==> src/rtl/pc_sequencer_pkg.sv <==
// pc_sequencer_pkg: next-PC operation encodings shared by the decoder and the fetch sequencer
package pc_sequencer_pkg;
    localparam logic [2:0] PC_INC    = 3'b000;
    localparam logic [2:0] PC_BRANCH = 3'b001;
    localparam logic [2:0] PC_JUMP   = 3'b010;
    localparam logic [2:0] PC_CALL   = 3'b011;
    localparam logic [2:0] PC_RET    = 3'b100;
endpackage

==> src/rtl/pc_sequencer_return_stack.sv <==
// return_stack: register-array LIFO of return addresses; pushes when full and pops when empty are dropped
module return_stack #(
    parameter int WIDTH = 16,
    parameter int DEPTH = 8
) (
    input  logic                       clk,
    input  logic                       rst,
    input  logic                       push,
    input  logic                       pop,
    input  logic [WIDTH-1:0]           push_data,
    output logic [WIDTH-1:0]           top_data,
    output logic [$clog2(DEPTH):0]     depth,
    output logic                       empty,
    output logic                       full
);
    localparam int PW = $clog2(DEPTH);
    logic [WIDTH-1:0] mem [DEPTH];
    logic [PW:0]      cnt;
    logic [PW-1:0]    top_idx;
    logic             do_push, do_pop;
    assign empty    = cnt == '0;
    assign full     = cnt == (PW+1)'(DEPTH);
    assign do_push  = push && !full;
    assign do_pop   = pop && !empty;
    // the low pointer bits wrap to DEPTH-1 when the stack is full, which is exactly the top slot
    assign top_idx  = cnt[PW-1:0] - 1'b1;
    assign top_data = mem[top_idx];
    assign depth    = cnt;
    always_ff @(posedge clk or posedge rst) begin
        if (rst)
            cnt <= '0;
        else
            cnt <= do_push ? cnt + 1'b1 : do_pop ? cnt - 1'b1 : cnt;
    end
    always_ff @(posedge clk) begin
        if (do_push)
            mem[cnt[PW-1:0]] <= push_data;
    end
endmodule

==> src/rtl/pc_sequencer.sv <==
// pc_sequencer: fetch-stage PC register with next-PC selection and an internal return-address stack
module pc_sequencer
    import pc_sequencer_pkg::*;
#(
    parameter int                     PC_WIDTH    = 16,
    parameter int                     ADDR_WIDTH  = 10,
    parameter int                     STACK_DEPTH = 8,
    parameter logic [PC_WIDTH-1:0]    RESET_PC    = '0
) (
    input  logic                          clk,
    input  logic                          rst,
    input  logic                          stall,
    input  logic [2:0]                    pc_op,
    input  logic                          branch_taken,
    input  logic [ADDR_WIDTH-1:0]         target_addr,
    input  logic                          clear_err,
    output logic [PC_WIDTH-1:0]           pc,
    output logic [$clog2(STACK_DEPTH):0]  stack_depth,
    output logic                          stack_empty,
    output logic                          stack_full,
    output logic                          stack_overflow,
    output logic                          stack_underflow
);
    logic [PC_WIDTH-1:0] pc_inc, target, top_data, next_pc;
    logic                is_call, is_ret;
    assign pc_inc  = pc + 1'b1;
    assign target  = PC_WIDTH'(target_addr);
    assign is_call = !stall && pc_op == PC_CALL;
    assign is_ret  = !stall && pc_op == PC_RET;
    always_comb begin
        next_pc = (pc_op == PC_JUMP || pc_op == PC_CALL || (pc_op == PC_BRANCH && branch_taken)) ? target :
                  (pc_op == PC_RET && !stack_empty) ? top_data : pc_inc;
    end
    return_stack #(.WIDTH(PC_WIDTH), .DEPTH(STACK_DEPTH)) u_stack (
        .clk       (clk),
        .rst       (rst),
        .push      (is_call),
        .pop       (is_ret),
        .push_data (pc_inc),
        .top_data  (top_data),
        .depth     (stack_depth),
        .empty     (stack_empty),
        .full      (stack_full)
    );
    // a new error in the same cycle as clear_err leaves the flag set
    always_ff @(posedge clk or posedge rst) begin
        if (rst) begin
            pc              <= RESET_PC;
            stack_overflow  <= 1'b0;
            stack_underflow <= 1'b0;
        end else begin
            pc              <= stall ? pc : next_pc;
            stack_overflow  <= (is_call && stack_full) || (stack_overflow && !clear_err);
            stack_underflow <= (is_ret && stack_empty) || (stack_underflow && !clear_err);
        end
    end
endmodule
==> config.mk <==
export PLATFORM = ihp-sg13g2
export DESIGN_NAME = pc_sequencer
export DESIGN_NICKNAME = d
export VERILOG_FILES = /design/src/rtl/pc_sequencer_pkg.sv /design/src/rtl/pc_sequencer_return_stack.sv /design/src/rtl/pc_sequencer.sv
export SDC_FILE = /design/constraint.sdc
export NUM_CORES = 1
export LEC_CHECK = 0
export ABC_AREA = 1
export ABC_CLOCK_PERIOD_IN_PS = 2900
export BUFFER_PORTS_ARGS = -buffer_cell sg13g2_buf_2
export CORE_ASPECT_RATIO = 0.8
export CORE_UTILIZATION = 40
export CTS_CLUSTER_DIAMETER = 120
export DETAILED_ROUTE_END_ITERATION = 8
export PLACE_DENSITY = 0.57
export SLEW_MARGIN = 10
export SYNTH_ARGS = -nofsm -noshare
export SYNTH_HDL_FRONTEND = slang
export SYNTH_SLANG_ARGS = --single-unit
==> constraint.sdc <==
create_clock -name clk -period 2.9 [get_ports clk]
set_input_delay 0.145 -clock clk [delete_from_list [all_inputs] [get_ports clk]]
set_output_delay 0.145 -clock clk [all_outputs]
set_load 0.03 [all_outputs]
; Word-level counts from Yosys, hierarchy flattened
; Memories as Yosys holds them, arrays and structs flattened.
; Cells that the tools add are included.
[classes]
mul = 0
n_mux = 6
div = 0
addsub = 4
n_eq_ne = 5
shifts = 0
bitwise = 0
order_cmp = 0
reduce_logical = 20
[ops]
columns = operator, n
row1 = 16-bit 2-to-1 mux, 2
row2 = "16-bit by 1-bit adder with 16-bit output, second input constant", 1
row3 = 1-bit logical AND, 10
row4 = 4-bit 2-to-1 mux, 2
row5 = "3-bit by 2-bit equality test with 1-bit output, second input constant", 2
row6 = "4-bit by 1-bit adder with 4-bit output, second input constant", 1
row7 = "4-bit equality test, second input constant", 1
row8 = 1-bit zero test, 4
row9 = 4-bit zero test, 1
row10 = 1-bit logical OR, 4
row11 = "4-bit by 1-bit subtractor with 4-bit output, second input constant", 1
row12 = "3-bit by 1-bit equality test with 1-bit output, second input constant", 1
row13 = "3-bit equality test, second input constant", 1
row14 = "3-bit by 1-bit subtractor with 3-bit output, second input constant", 1
row15 = 1-bit 2-to-1 mux, 2
row16 = 2-bit nonzero test, 1
[totals]
latchBits = 0
register_bits = 22
in_bits = 18
ram_bits = 128
rom_bits = 0
mem_count = 1
output_inout_bits = 24
[mem_list]
columns = memory, depth, word_bits, rd, rd_ports_with_merged_regs, wr, line_no
row1 = u_stack.mem, 8, 16, 1, 0, 1, pc_sequencer_return_stack.sv:17  ; logic [WIDTH-1:0] mem [DEPTH];

; Depth between registers and ports, before layout
; Gate-level depths: netlist of the first run.
[depth]
ltp_word = 5
depth_mapped = 13
ltp_nobuf = 12

; Cells and area by module
; Synthesis of the first run repeated with hierarchy kept, for this count alone.
[unflattened]
cells_unflattened = 808
hier_area_um2 = 13412.3
[modules_own_cells]
columns = mod, cells_per_inst, instances, seq_area_each_um2, area_each_um2
row1 = return_stack, 641, 1, 6466.5, 11248.1
row2 = pc_sequencer, 167, 1, 881.8, 2164.2

; Worst setup path after synthesis of the first run
; OpenSTA, ideal clock, no wires.
[synth_timing]
path_type = reg-to-reg
start = register u_stack.cnt[0], in the netlist u_stack.depth[0]
end = register pc[13]
period_less_slack_ns = 1.696
path_buffers = 3
arrival_time_ns = 1.568
setup_slack_ns = 1.204
stages_incl_launch_ff = 14
path_cell_list = dfrbpq_1 -> buf_2 -> nor2_2 -> inv_1 -> nor2_1 -> inv_1 -> nor2_1 -> nor2b_1 -> buf_1 -> inv_1 -> buf_2 -> a21o_1 -> nand3_1 -> o21ai_1
[synth_via]
elab_chain_len = 5
[synth_rtl]
columns = element, line_no
row1 = from (decl), pc_sequencer_return_stack.sv:18  ; logic [PW:0] cnt;
row2 = from (signal assigned), pc_sequencer_return_stack.sv:33  ; cnt <= do_push ? cnt + 1'b1 : do_pop ? cnt - 1'b1 : cnt;
row3 = 4-bit zero test, pc_sequencer_return_stack.sv:21  ; assign empty = cnt == '0;
row4 = via stack_empty, pc_sequencer.sv:19  ; output logic stack_empty,
row5 = 1-bit zero test, pc_sequencer.sv:32  ; (pc_op == PC_RET && !stack_empty) ? top_data : pc_inc;
row6 = 1-bit logical AND, pc_sequencer.sv:32
row7 = 16-bit 2-to-1 mux, pc_sequencer.sv:32
row8 = 16-bit 2-to-1 mux, pc_sequencer.sv:31  ; next_pc = (pc_op == PC_JUMP || pc_op == PC_CALL || (pc_op == PC_BRANCH && branch_taken)) ? target :
row9 = to (signal assigned), pc_sequencer.sv:52  ; pc <= stall ? pc : next_pc;
row10 = to (decl), pc_sequencer.sv:17  ; output logic [PC_WIDTH-1:0] pc,
; The timed path passes the listed nets, and every way through them passes these cells.
; A chain may end at the register's enable or synchronous reset.

; Worst setup path after layout of the first run
[layout_timing]
start = register u_stack.cnt[1], in the netlist u_stack.depth[1]
end = register pc[7]
[layout_via]
elab_chain_len = 5
[layout_rtl]
columns = element, line_no
row1 = "parallel branches: the longest is 3 deep, another holds memory read 8 x 16 bit", --
row2 = 16-bit 2-to-1 mux *, pc_sequencer.sv:32
row3 = 16-bit 2-to-1 mux *, pc_sequencer.sv:31
; Every way passes the cells marked *.

==> results of run 1 <==
==> kinds of logic (layout without fill, tap and decap cells) <==
group | count (synthesis) | after routing | synth area share (%)
muxes | 32 | 32 | 4.59
xor gates and xnor gates | 9 | 9 | 1.03
other | 1 | 128 | 0.0574
and+or+nand+nor | 244 | 244 | 15.4
buffers and inverters | 88 | 224 | 4.65
DFF | 150 | 150 | 58.1
AOI/OAI and AO/OA | 211 | 211 | 16.2
==> cell usage in the layout, fill, tap and decap left out, drive strengths merged <==
cell,instances
o21ai,29
a21oi,115
nand2,57
nand4,8
xnor2,8
dlygate4sd3,9
a221oi,1
nand3,40
nor2,122
a22oi,62
inv,47
nand2b,3
tiehi,128
xor2,1
nor3,5
nor2b,3
a21o,4
dfrbpq,150
buf,168
nand3b,1
mux2,32
and2,5
==> path summary, 6_finish.rpt <==
check / startpoint / endpoint / cells past startpoint
min in group asynchronous: rst / u_stack.depth[3]$_DFFE_PP0P_ / 2
max in group asynchronous: rst / pc[14]$_DFFE_PP0N_ / 3
worst min-delay path: target_addr[9] / pc[9]$_DFFE_PP0N_ / 3
worst min register to register: stack_overflow$_DFF_PP0_ / stack_overflow$_DFF_PP0_ / 2
worst max register to register: u_stack.depth[1]$_DFFE_PP0P_ / pc[7]$_DFFE_PP0N_ / 11
worst max-delay path: u_stack.depth[1]$_DFFE_PP0P_ / pc[7]$_DFFE_PP0N_ / 11
==> sequential cells by signal, summed over array words and instances, names as in the netlist <==
signal,flops
pc,16
stack_overflow,1
stack_underflow,1
u_stack.depth,4
u_stack.mem,128
==> layout make-up <==
type                       instances  area, um2  share of cell area, %
clock buffer                      49       1500                   9.50
clock inverter                    10       54.4                  0.344
inverter                          37        201                   1.27
multi-input combinational        496       4710                   29.7
sequential                       150       7350                   46.4
tie                              128        929                   5.86
timing repair buffer             128       1090                   6.88
==> power groups by stage <==
stage | Clock, mW | Sequential, mW | Combinational (mW)
2_1_floorplan | 0 | 4.24 | 1.06
4_1_cts | 2.39 | 4.29 | 1.65
5_1_grt | 2.49 | 4.35 | 1.87
6_report | 2.37 | 4.28 | 1.65
3_3_place_gp | 0 | 4.29 | 1.62
3_5_place_dp | 0 | 4.31 | 1.63
==> stage by stage <==
stage	util [%]	instances	hold WS [ps]	worst slack [ps]	instance area (um2)
2_1_floorplan	-	862	226	1200	13600
3_3_place_gp	46.0	930	282	798	14100
3_5_place_dp	46.0	930	284	801	14100
4_1_cts	51.6	998	5.50	653	15800
5_1_grt	51.6	998	19.2	437	15800
6_report	51.6	998	32.6	626	15800
==> tightest hold or removal path: stages <==
cell and delay, ps:
buf_2 70, o21ai_1 100, o21ai_1 50
==> layer usage <==
| metal | vias to the layer above | share of wire (%) |
|---|---|---|
| Metal1 | 3053 | - |
| Metal3 | 72 | 52 |
| Metal4 | 0 | 1.1 |
| Metal2 | 2702 | 47 |
| Metal5 | - | 0 |
==> flow_summary.yaml, run 1 <==
global_route:
  grt-busiest-layer: "Metal2"
  grt_overflow: 0
  antenna_found_initial: 0
  use_metal4_pct: 0.0197
  grt_use_total_pct: 8.34
  grt_max_degree: 17
  grt_pass1_wl_mm: 42.9
  globalRoutemetal2Util_pct: 17.7
  metal3_usage_pct: 15.7
  grt_pass1_vias: 6196
place:
  io_buffers: 41
  dp_hpwl_mm: 21.0
  gp_congestion: 0.453
critical_path:
  max_stage_delay_ps: 370
  rrSetupSlack_ps: 630
  cp_num_buf_inv: 4
  cp-end-kind: "flop"
  path_cells: "inv_1, nor2_1, buf_1, buf_1, a22oi_1, nand3_1, a21oi_1, nor2_1, a221oi_1, a21oi_1, dlygate4sd3_1"
  crit_family: "buffers and inverters"
  cp.arrival_ps: 2530
  cp.required_ps: 3160
  path_class: "flop to flop"
  path_max_fanout: 8
  slowest_stage: "dlygate4sd3_1"
  crit_path_start_kind: "flop"
yosys:
  ys_seq_elements: 150
  dominantRegCellSynth: "dfrbpq_1"
  netlist.top_cell.by_area: "dfrbpq_1"
  yosysSeqAreaShare_pct: 58.1
  synthCells: 735
  synth.area.top_cells: "dfrbpq_1, a21oi_1, nor2_1, a22oi_1, mux2_1"
  yosys_warnings: 1
  synthTopCellsByCount: "dfrbpq_1, nor2_1, a21oi_1"
  yosysMostFrequentCell: "dfrbpq_1"
  synth.distinct_cells: 26
  netlist_area_mm2: 0.0127
  syn_avg_cell_area_um2: 17.2
  yosysTopAreaCellShare_pct: 58.1
pwr:
  finalPower_mw: 8.31
  p_leak_nw: 1020
  irDropWorstVdd_mv: 7.30
  internal-power_mw: 6.22
  power_frac_seq_pct: 51.6
  power-per-cell-area_mw_per_mm2: 525
  p_sw_mw: 2.09
  switching_share_pct: 25.2
  power_frac_clock_pct: 28.6
  power_frac_comb_pct: 19.9
clock_tree:
  cts_num_sinks: 150
  clock_path_buffers: 3
  cts_resized: 0
  ctsHtreeMaxLevel: 5
  clk_latency_ps: 370
  post-cts-setup-buffers: 0
  cts.hold.buffers_added: 9
  root_buffer: "buf_8"
  tritoncts: "done"
  clk_pin_slew_worst_paths_ps: 30
  cts_buffers: 49
die:
  placementRows: 41
  ios: 42
  nWellTaps: 0
  die_area_mm2: 0.0454
  die_h_um: 194
  core-area_mm2: 0.0307
  start_util_pct: 41.2
  die_w_um: 234
outcome:
  status: "finished, violations left"
  violations: "fanout limit"
cells_and_area:
  fillerInstances: 1739
  area_growth_syn_to_layout_pct: 25.2
  layout.nets: 1008
  drive_gt1_share_pct: 10.3
  antenna_cells: 0
route:
  first_pass_iters: 4
  drt-total-wl_mm: 27.7
  drt-metal2-wl_mm: 13.0
  drt-wirelength-per-cell_um: 27.8
  wl_metal4_um: 302
  vias_per_cell: 5.84
  drt_drc_violations_left: 0
  ant_nets: 0
  vias: 5827
  drt-initial-drc-count: 220
  wl_metal3_mm: 14.4
timing:
  fin_crit_ps: 2270
  hold_viol: 0
  slew-limit-headroom_pct: 77.3
  setup_tns_ps: 0
  maxSlewViolCount: 0
  fin_crit_sh_pct: 78.4
  fmax_mhz: 440
  rsz0062_at_grt: "false"
  finalSetupViolCount: 0
  fanout_violations: 1
  worst_pin_slew_ps: 570
  fin_skew_ps: 7.94
hold_path:
  hold_path.class: "input pin to flop"
flow_run:
  drv_cap: 0
Power figures use the tool's default switching activity.
==> run 2, diff against run 1 <==
--- a/config.mk
+++ b/config.mk
@@ -5,8 +5,8 @@
 export SDC_FILE = /design/constraint.sdc
 export NUM_CORES = 1
 export LEC_CHECK = 0
-export ABC_AREA = 1
-export ABC_CLOCK_PERIOD_IN_PS = 2900
+export ABC_AREA = 0
+export ABC_CLOCK_PERIOD_IN_PS = 2400
 export BUFFER_PORTS_ARGS = -buffer_cell sg13g2_buf_2
 export CORE_ASPECT_RATIO = 0.8
 export CORE_UTILIZATION = 40
==> constraint.sdc (replaced) <==
create_clock -name clk -period 2.4 [get_ports clk]
set_input_delay 0.12 -clock clk [delete_from_list [all_inputs] [get_ports clk]]
set_output_delay 0.12 -clock clk [all_outputs]
set_load 0.03 [all_outputs]
==> run 2 against run 1 <==
The flow still finishes with violations (fanout limit). Sequential cell count did not move. Clock skew fell by 2.2 ps. Worst setup slack got worse by 140 ps. Routed wire length fell by 4.9%. Total power rose by 18%. Global-route usage fell by 0.89 points. First-iteration DRC count fell by 5.5%.
==> flow_summary.yaml, run 2 <==
outcome:
  status: "finished, violations left"
  violations: "fanout limit"
die:
  die_w_um: 238
  nWellTaps: 0
  die_h_um: 197
  core-area_mm2: 0.0321
  placementRows: 42
  start_util_pct: 40.9
  die_area_mm2: 0.0468
  ios: 42
clock_tree:
  tritoncts: "done"
  clk_latency_ps: 370
  root_buffer: "buf_8"
  cts_resized: 0
  cts_buffers: 49
  ctsHtreeMaxLevel: 5
  clk_pin_slew_worst_paths_ps: 30
  cts_num_sinks: 150
  clock_path_buffers: 3
yosys:
  yosys_warnings: 1
  yosysSeqAreaShare_pct: 56.0
  yosysMostFrequentCell: "dfrbpq_1"
  synthTopCellsByCount: "dfrbpq_1, nand2_1, o21ai_1"
  synth.distinct_cells: 32
  yosysTopAreaCellShare_pct: 56.0
  netlist_area_mm2: 0.0131
  ys_seq_elements: 150
  netlist.top_cell.by_area: "dfrbpq_1"
  synthCells: 700
  dominantRegCellSynth: "dfrbpq_1"
  syn_avg_cell_area_um2: 18.8
  synth.area.top_cells: "dfrbpq_1, mux4_1, o21ai_1, nand2_1, a21oi_1"
route:
  first_pass_iters: 4
  wl_metal3_mm: 13.3
  drt-total-wl_mm: 26.3
  drt-initial-drc-count: 208
  drt-wirelength-per-cell_um: 28.0
  drt_drc_violations_left: 0
  wl_metal4_um: 341
  vias: 5608
  vias_per_cell: 5.95
  ant_nets: 0
  drt-metal2-wl_mm: 12.6
hold_path:
  hold_path.class: "input pin to flop"
cells_and_area:
  fillerInstances: 1821
  layout_common_cells: "dfrbpq_1, tiehi, nand2_1"
  layout.nets: 952
  drive_gt1_share_pct: 10.1
  mostFrequentLayoutCell: "dfrbpq_1"
  area_growth_syn_to_layout_pct: 22.7
  multi_input_area_mm2: 0.00521
  largest_reg_flops: 128
  antenna_cells: 0
  seqCellArea_mm2: 0.00735
pwr:
  p_sw_mw: 2.31
  irDropWorstVdd_mv: 12.7
  internal-power_mw: 7.50
  power_frac_seq_pct: 48.0
  switching_share_pct: 23.6
  p_leak_nw: 1090
  power_frac_comb_pct: 22.8
  power-per-cell-area_mw_per_mm2: 609
  power_frac_clock_pct: 29.2
global_route:
  grt_overflow: 0
  grt_pass1_wl_mm: 40.1
  grt_max_degree: 17
  grt_pass1_vias: 5853
  antenna_found_initial: 0
  grt-busiest-layer: "Metal2"
  globalRoutemetal2Util_pct: 16.1
  use_metal4_pct: 0
  metal3_usage_pct: 13.9
  grt_use_total_pct: 7.46
timing:
  rsz0062_at_grt: "false"
  maxSlewViolCount: 0
  whs_ps: 33.7
  finalSetupViolCount: 0
  fin_crit_sh_pct: 79.6
  fmax_mhz: 523
  slew-limit-headroom_pct: 79.0
  worst_pin_slew_ps: 526
  hold_viol: 0
  fin_skew_ps: 5.76
  setup_tns_ps: 0
  fin_crit_ps: 1910
  fanout_violations: 1
critical_path:
  path_class: "flop to flop"
  path_max_fanout: 8
  crit_path_start_kind: "flop"
  cp.required_ps: 2650
  cp-end-kind: "flop"
  cp.arrival_ps: 2160
place:
  gp_congestion: 0.438
  dp_hpwl_mm: 19.8
  io_buffers: 41
flow_run:
  drv_cap: 0
-- run 2: cell count changes in the layout (fill, tap and decap cells not counted), sizes merged, moves of 28 or more --
cell   previous run  this run
o21ai            29       108
nor2            122        61
mux4              0        29
nand2            57       109
nand3            40        12
a22oi            62         9
a21oi           115        53
-- run 2: logic make-up after synthesis --
group           Yosys count  synth area share, %
simple gates            227                 14.1
xor+xnor                 18                 1.99
compound gates          181                 13.1
mux                      44                 10.5
other cells               1               0.0553
flops                   150                 56.0
buf+inv                  79                 4.32
-- run 2: critical path, cell delays in order (launching register included) --
cell	delay, ps
dfrbpq_1	250
buf_1	210
buf_1	240
buf_1	200
buf_1	290
mux4_1	310
mux2_1	130
a22oi_1	100
nand2_1	60
-- run 2: power groups by stage --
| stage | Combinational [mW] | Clock (mW) | Sequential [mW] |
|---|---|---|---|
| after CTS | 2.24 | 2.89 | 4.71 |
| after detailed placement | 2.22 | 0 | 4.73 |
| after floorplan | 1.64 | 0 | 4.69 |
| after global routing | 2.43 | 3.00 | 4.76 |
| after global placement | 2.19 | 0 | 4.71 |
| final | 2.24 | 2.87 | 4.71 |
-- run 2: per-stage QoR --
step	instances	utilization, %	setup WS [ps]	power [mW]	instance area (um2)
2_1_floorplan	827	-	845	6.33	14100
3_3_place_gp	879	45.2	603	6.90	14500
3_5_place_dp	879	45.2	550	6.96	14500
4_1_cts	942	50.2	502	9.84	16100
5_1_grt	942	50.2	418	10.2	16100
6_report	942	50.2	489	9.81	16100
-- run 2: layout make-up --
class	count	share of cell area, %
sequential	150	45.6
inverter	11	0.371
timing repair buffer	124	6.28
clock buffer	49	9.33
multi-input combinational	470	32.3
tie	128	5.76
clock inverter	10	0.338
-- run 2: repair_timing --
| item | 4_1_cts | 5_1_grt |
|---|---|---|
| setup buffers | 0 | 0 |
| hold endpoints to repair | 4 | 0 |
| hold buffers | 4 | 0 |
-- run 2: path summary, 6_finish.rpt --
kind / from / end / slack [ps] / depth (start not counted)
max in group asynchronous: rst / u_stack.depth[0]$_DFFE_PP0P_ / 1850 / 4
worst max register to register: u_stack.depth[0]$_DFFE_PP0P_ / pc[13]$_DFFE_PP0N_ / 490 / 8
worst min register to register: u_stack.mem[0][4]$_DFFE_PP_ / u_stack.mem[0][4]$_DFFE_PP_ / 280 / 2
worst max-delay path: u_stack.depth[0]$_DFFE_PP0P_ / pc[13]$_DFFE_PP0N_ / 490 / 8
worst min-delay path: target_addr[2] / pc[2]$_DFFE_PP0N_ / 30 / 4
min in group asynchronous: rst / pc[9]$_DFFE_PP0N_ / 50 / 2
-- run 2: layer usage --
layer | share of wire [%] | vias to the layer above
Metal5 | 0.21 | -
Metal4 | 1.3 | 5
Metal3 | 51 | 60
Metal2 | 48 | 2594
Metal1 | - | 2949
==> run 3, diff against run 2 <==
--- a/config.mk
+++ b/config.mk
@@ -6,13 +6,13 @@
 export NUM_CORES = 1
 export LEC_CHECK = 0
 export ABC_AREA = 0
-export ABC_CLOCK_PERIOD_IN_PS = 2400
+export ABC_CLOCK_PERIOD_IN_PS = 1700
 export BUFFER_PORTS_ARGS = -buffer_cell sg13g2_buf_2
 export CORE_ASPECT_RATIO = 0.8
 export CORE_UTILIZATION = 40
 export CTS_CLUSTER_DIAMETER = 120
 export DETAILED_ROUTE_END_ITERATION = 8
-export PLACE_DENSITY = 0.57
+export PLACE_DENSITY = 0.59
 export SLEW_MARGIN = 10
 export SYNTH_ARGS = -nofsm -noshare
 export SYNTH_HDL_FRONTEND = slang
==> constraint.sdc (replaced) <==
create_clock -name clk -period 1.7 [get_ports clk]
set_input_delay 0.085 -clock clk [delete_from_list [all_inputs] [get_ports clk]]
set_output_delay 0.085 -clock clk [all_outputs]
set_load 0.03 [all_outputs]
==> run 3 against run 2 <==
The run still ends with fanout limit unresolved. Sequential share of layout area decreased by 0.76 points. Critical endpoint is now pc[5]$_DFFE_PP0N_. Global-route usage decreased by 0.080 points. First-iteration DRC count increased by 12%. Worst hold slack got worse by 12 ps. Largest power group unchanged. Combinational power increased by 46%. Die area unchanged.
==> flow_summary.yaml, run 3 (synthesis gave the netlist of run 2 again) <==
place:
  pre_cts_slack_ps: 106
  io_buffers: 41
  gp_congestion: 0.448
  dp_hpwl_mm: 19.2
  post-place-cells: 895
flow_run:
  drv_cap: 0
clock_tree:
  tritoncts: "done"
  clk_latency_ps: 370
  ctsHtreeMaxLevel: 5
  cts_buffers: 49
  clock_path_buffers: 3
  clk_pin_slew_worst_paths_ps: 30
  root_buffer: "buf_8"
  cts_num_sinks: 150
timing:
  setup_tns_ps: 0
  finalSetupViolCount: 0
  fin_crit_sh_pct: 91.1
  fmax_mhz: 646
  fin_crit_ps: 1550
  rsz0062_at_grt: "false"
  fin_ws_ps: 152
  maxSlewViolCount: 0
  fanout_violations: 1
  slew-limit-headroom_pct: 84.1
  fin_skew_ps: 6.08
  hold_viol: 0
  worst_pin_slew_ps: 399
die:
  die_h_um: 197
  core-area_mm2: 0.0321
  ios: 42
  die_w_um: 238
  placementRows: 42
  nWellTaps: 0
  die_area_mm2: 0.0468
  start_util_pct: 40.9
cells_and_area:
  layout_common_cells: "dfrbpq_1, tiehi, nand2_1"
  mostFrequentLayoutCell: "dfrbpq_1"
  largest_reg_flops: 128
  area_growth_syn_to_layout_pct: 24.8
  final_cells: 962
  layout.nets: 972
  antenna_cells: 0
  drive_gt1_share_pct: 12.0
outcome:
  violations: "fanout limit"
  status: "finished, violations left"
critical_path:
  cp.arrival_ps: 1780
  cp.depth: 6
  reg2reg_depth: 6
  path_cells: "buf_1, buf_2, buf_1, mux4_1, o21ai_1, a221oi_1"
  worst_r2r_endpoint: "pc[5]$_DFFE_PP0N_"
  path_class: "flop to flop"
  critical_path.reg2reg.startpoint: "u_stack.depth[1]$_DFFE_PP0P_"
  cp.required_ps: 1930
  crit_end: "pc[5]$_DFFE_PP0N_"
  cpMostUsedCell: "buf_1"
  crit_family: "buffers and inverters"
  slowest_stage: "dfrbpq_1"
  cp-end-kind: "flop"
  rrSetupSlack_ps: 150
  cp_num_buf_inv: 3
  timing.critical_path.from: "u_stack.depth[1]$_DFFE_PP0P_"
  crit_path_start_kind: "flop"
  max_stage_delay_ps: 280
  path_max_fanout: 8
global_route:
  grt_overflow: 0
  antenna_found_initial: 0
  grt_pass1_wl_mm: 40.2
  grt_use_total_pct: 7.38
  grt_max_degree: 17
  grt_pass1_vias: 5997
hold_path:
  hold_path.class: "input pin to flop"
pwr:
  finalPower_mw: 13.9
  irDropWorstVdd_mv: 32.3
  power-per-cell-area_mw_per_mm2: 850
  p_leak_nw: 1080
route:
  vias: 5694
  wl_metal3_mm: 12.7
  drt-total-wl_mm: 25.9
  drt-metal2-wl_mm: 13.0
  vias_per_cell: 5.92
  ant_nets: 0
  drt_drc_violations_left: 0
  drt-wirelength-per-cell_um: 26.9
  drt-initial-drc-count: 232
  wl_metal4_um: 263
  first_pass_iters: 4
run 3: cell types whose count changed in the layout (fill, tap and decap cells not counted):
cell           delta
buf_2            +12
buf_4             +4
buf_8             +3
dlygate4sd3_1     +2
buf_1             -1
nor4_1            -1
nor4_2            +1
run 3: area by class of cell:
cell class	count	area [um2]
Fill cell	1807	15700
Sequential cell	150	7350
Multi-Input combinational cell	470	5220
Clock buffer	49	1500
Timing Repair Buffer	144	1280
Tie cell	128	929
Inverter	11	59.9
Clock inverter	10	54.4
run 3: per-stage QoR:
stage / util, % / cell area [um2] / hold WS [ps]
after floorplan: - / 14100 / 166
after global placement: 45.8 / 14700 / 239
after detailed placement: 45.8 / 14700 / 250
after CTS: 51.0 / 16400 / 4.61
after global routing: 51.1 / 16400 / 9.41
final: 51.1 / 16400 / 21.4
run 3: where the power goes:
part	internal, mW	switching, mW	total (mW)
registers	6.21	0.421	6.63
clock network	2.80	1.24	4.04
logic	1.62	1.64	3.26
run 3: what timing repair did:
action | in CTS | in global routing
setup buffers | 0 | 2
hold buffers | 6 | 0
resized for setup | 0 | 2
setup endpoints to repair | 0 | 35
hold endpoints to repair | 6 | 0
run 3: worst min-delay path by stage:
stage                   start                         to  slack, ps  cells after the start
3_3_place_gp        clear_err  stack_underflow$_DFF_PP0_        240                      2
4_1_cts        target_addr[8]          pc[8]$_DFFE_PP0N_          5                      4
2_1_floorplan       clear_err  stack_underflow$_DFF_PP0_        170                      1
3_5_place_dp        clear_err  stack_underflow$_DFF_PP0_        250                      2
5_1_grt        target_addr[1]          pc[1]$_DFFE_PP0N_          9                      4
6_report       target_addr[8]          pc[8]$_DFFE_PP0N_         20                      4
run 3: tightest hold or removal path: cells and delay by family:
kind	cells	cell delay, ps
AO/OA/AOI/OAI	2	120
buffers and inverters	1	50
AND/OR/NAND/NOR	1	70
run 3: routing by layer:
metal / GRT usage, % / part of all wire [%]
Metal5: 0 / 0.046
Metal4: 0 / 1.0
Metal3: 13.3 / 49
Metal2: 16.5 / 50
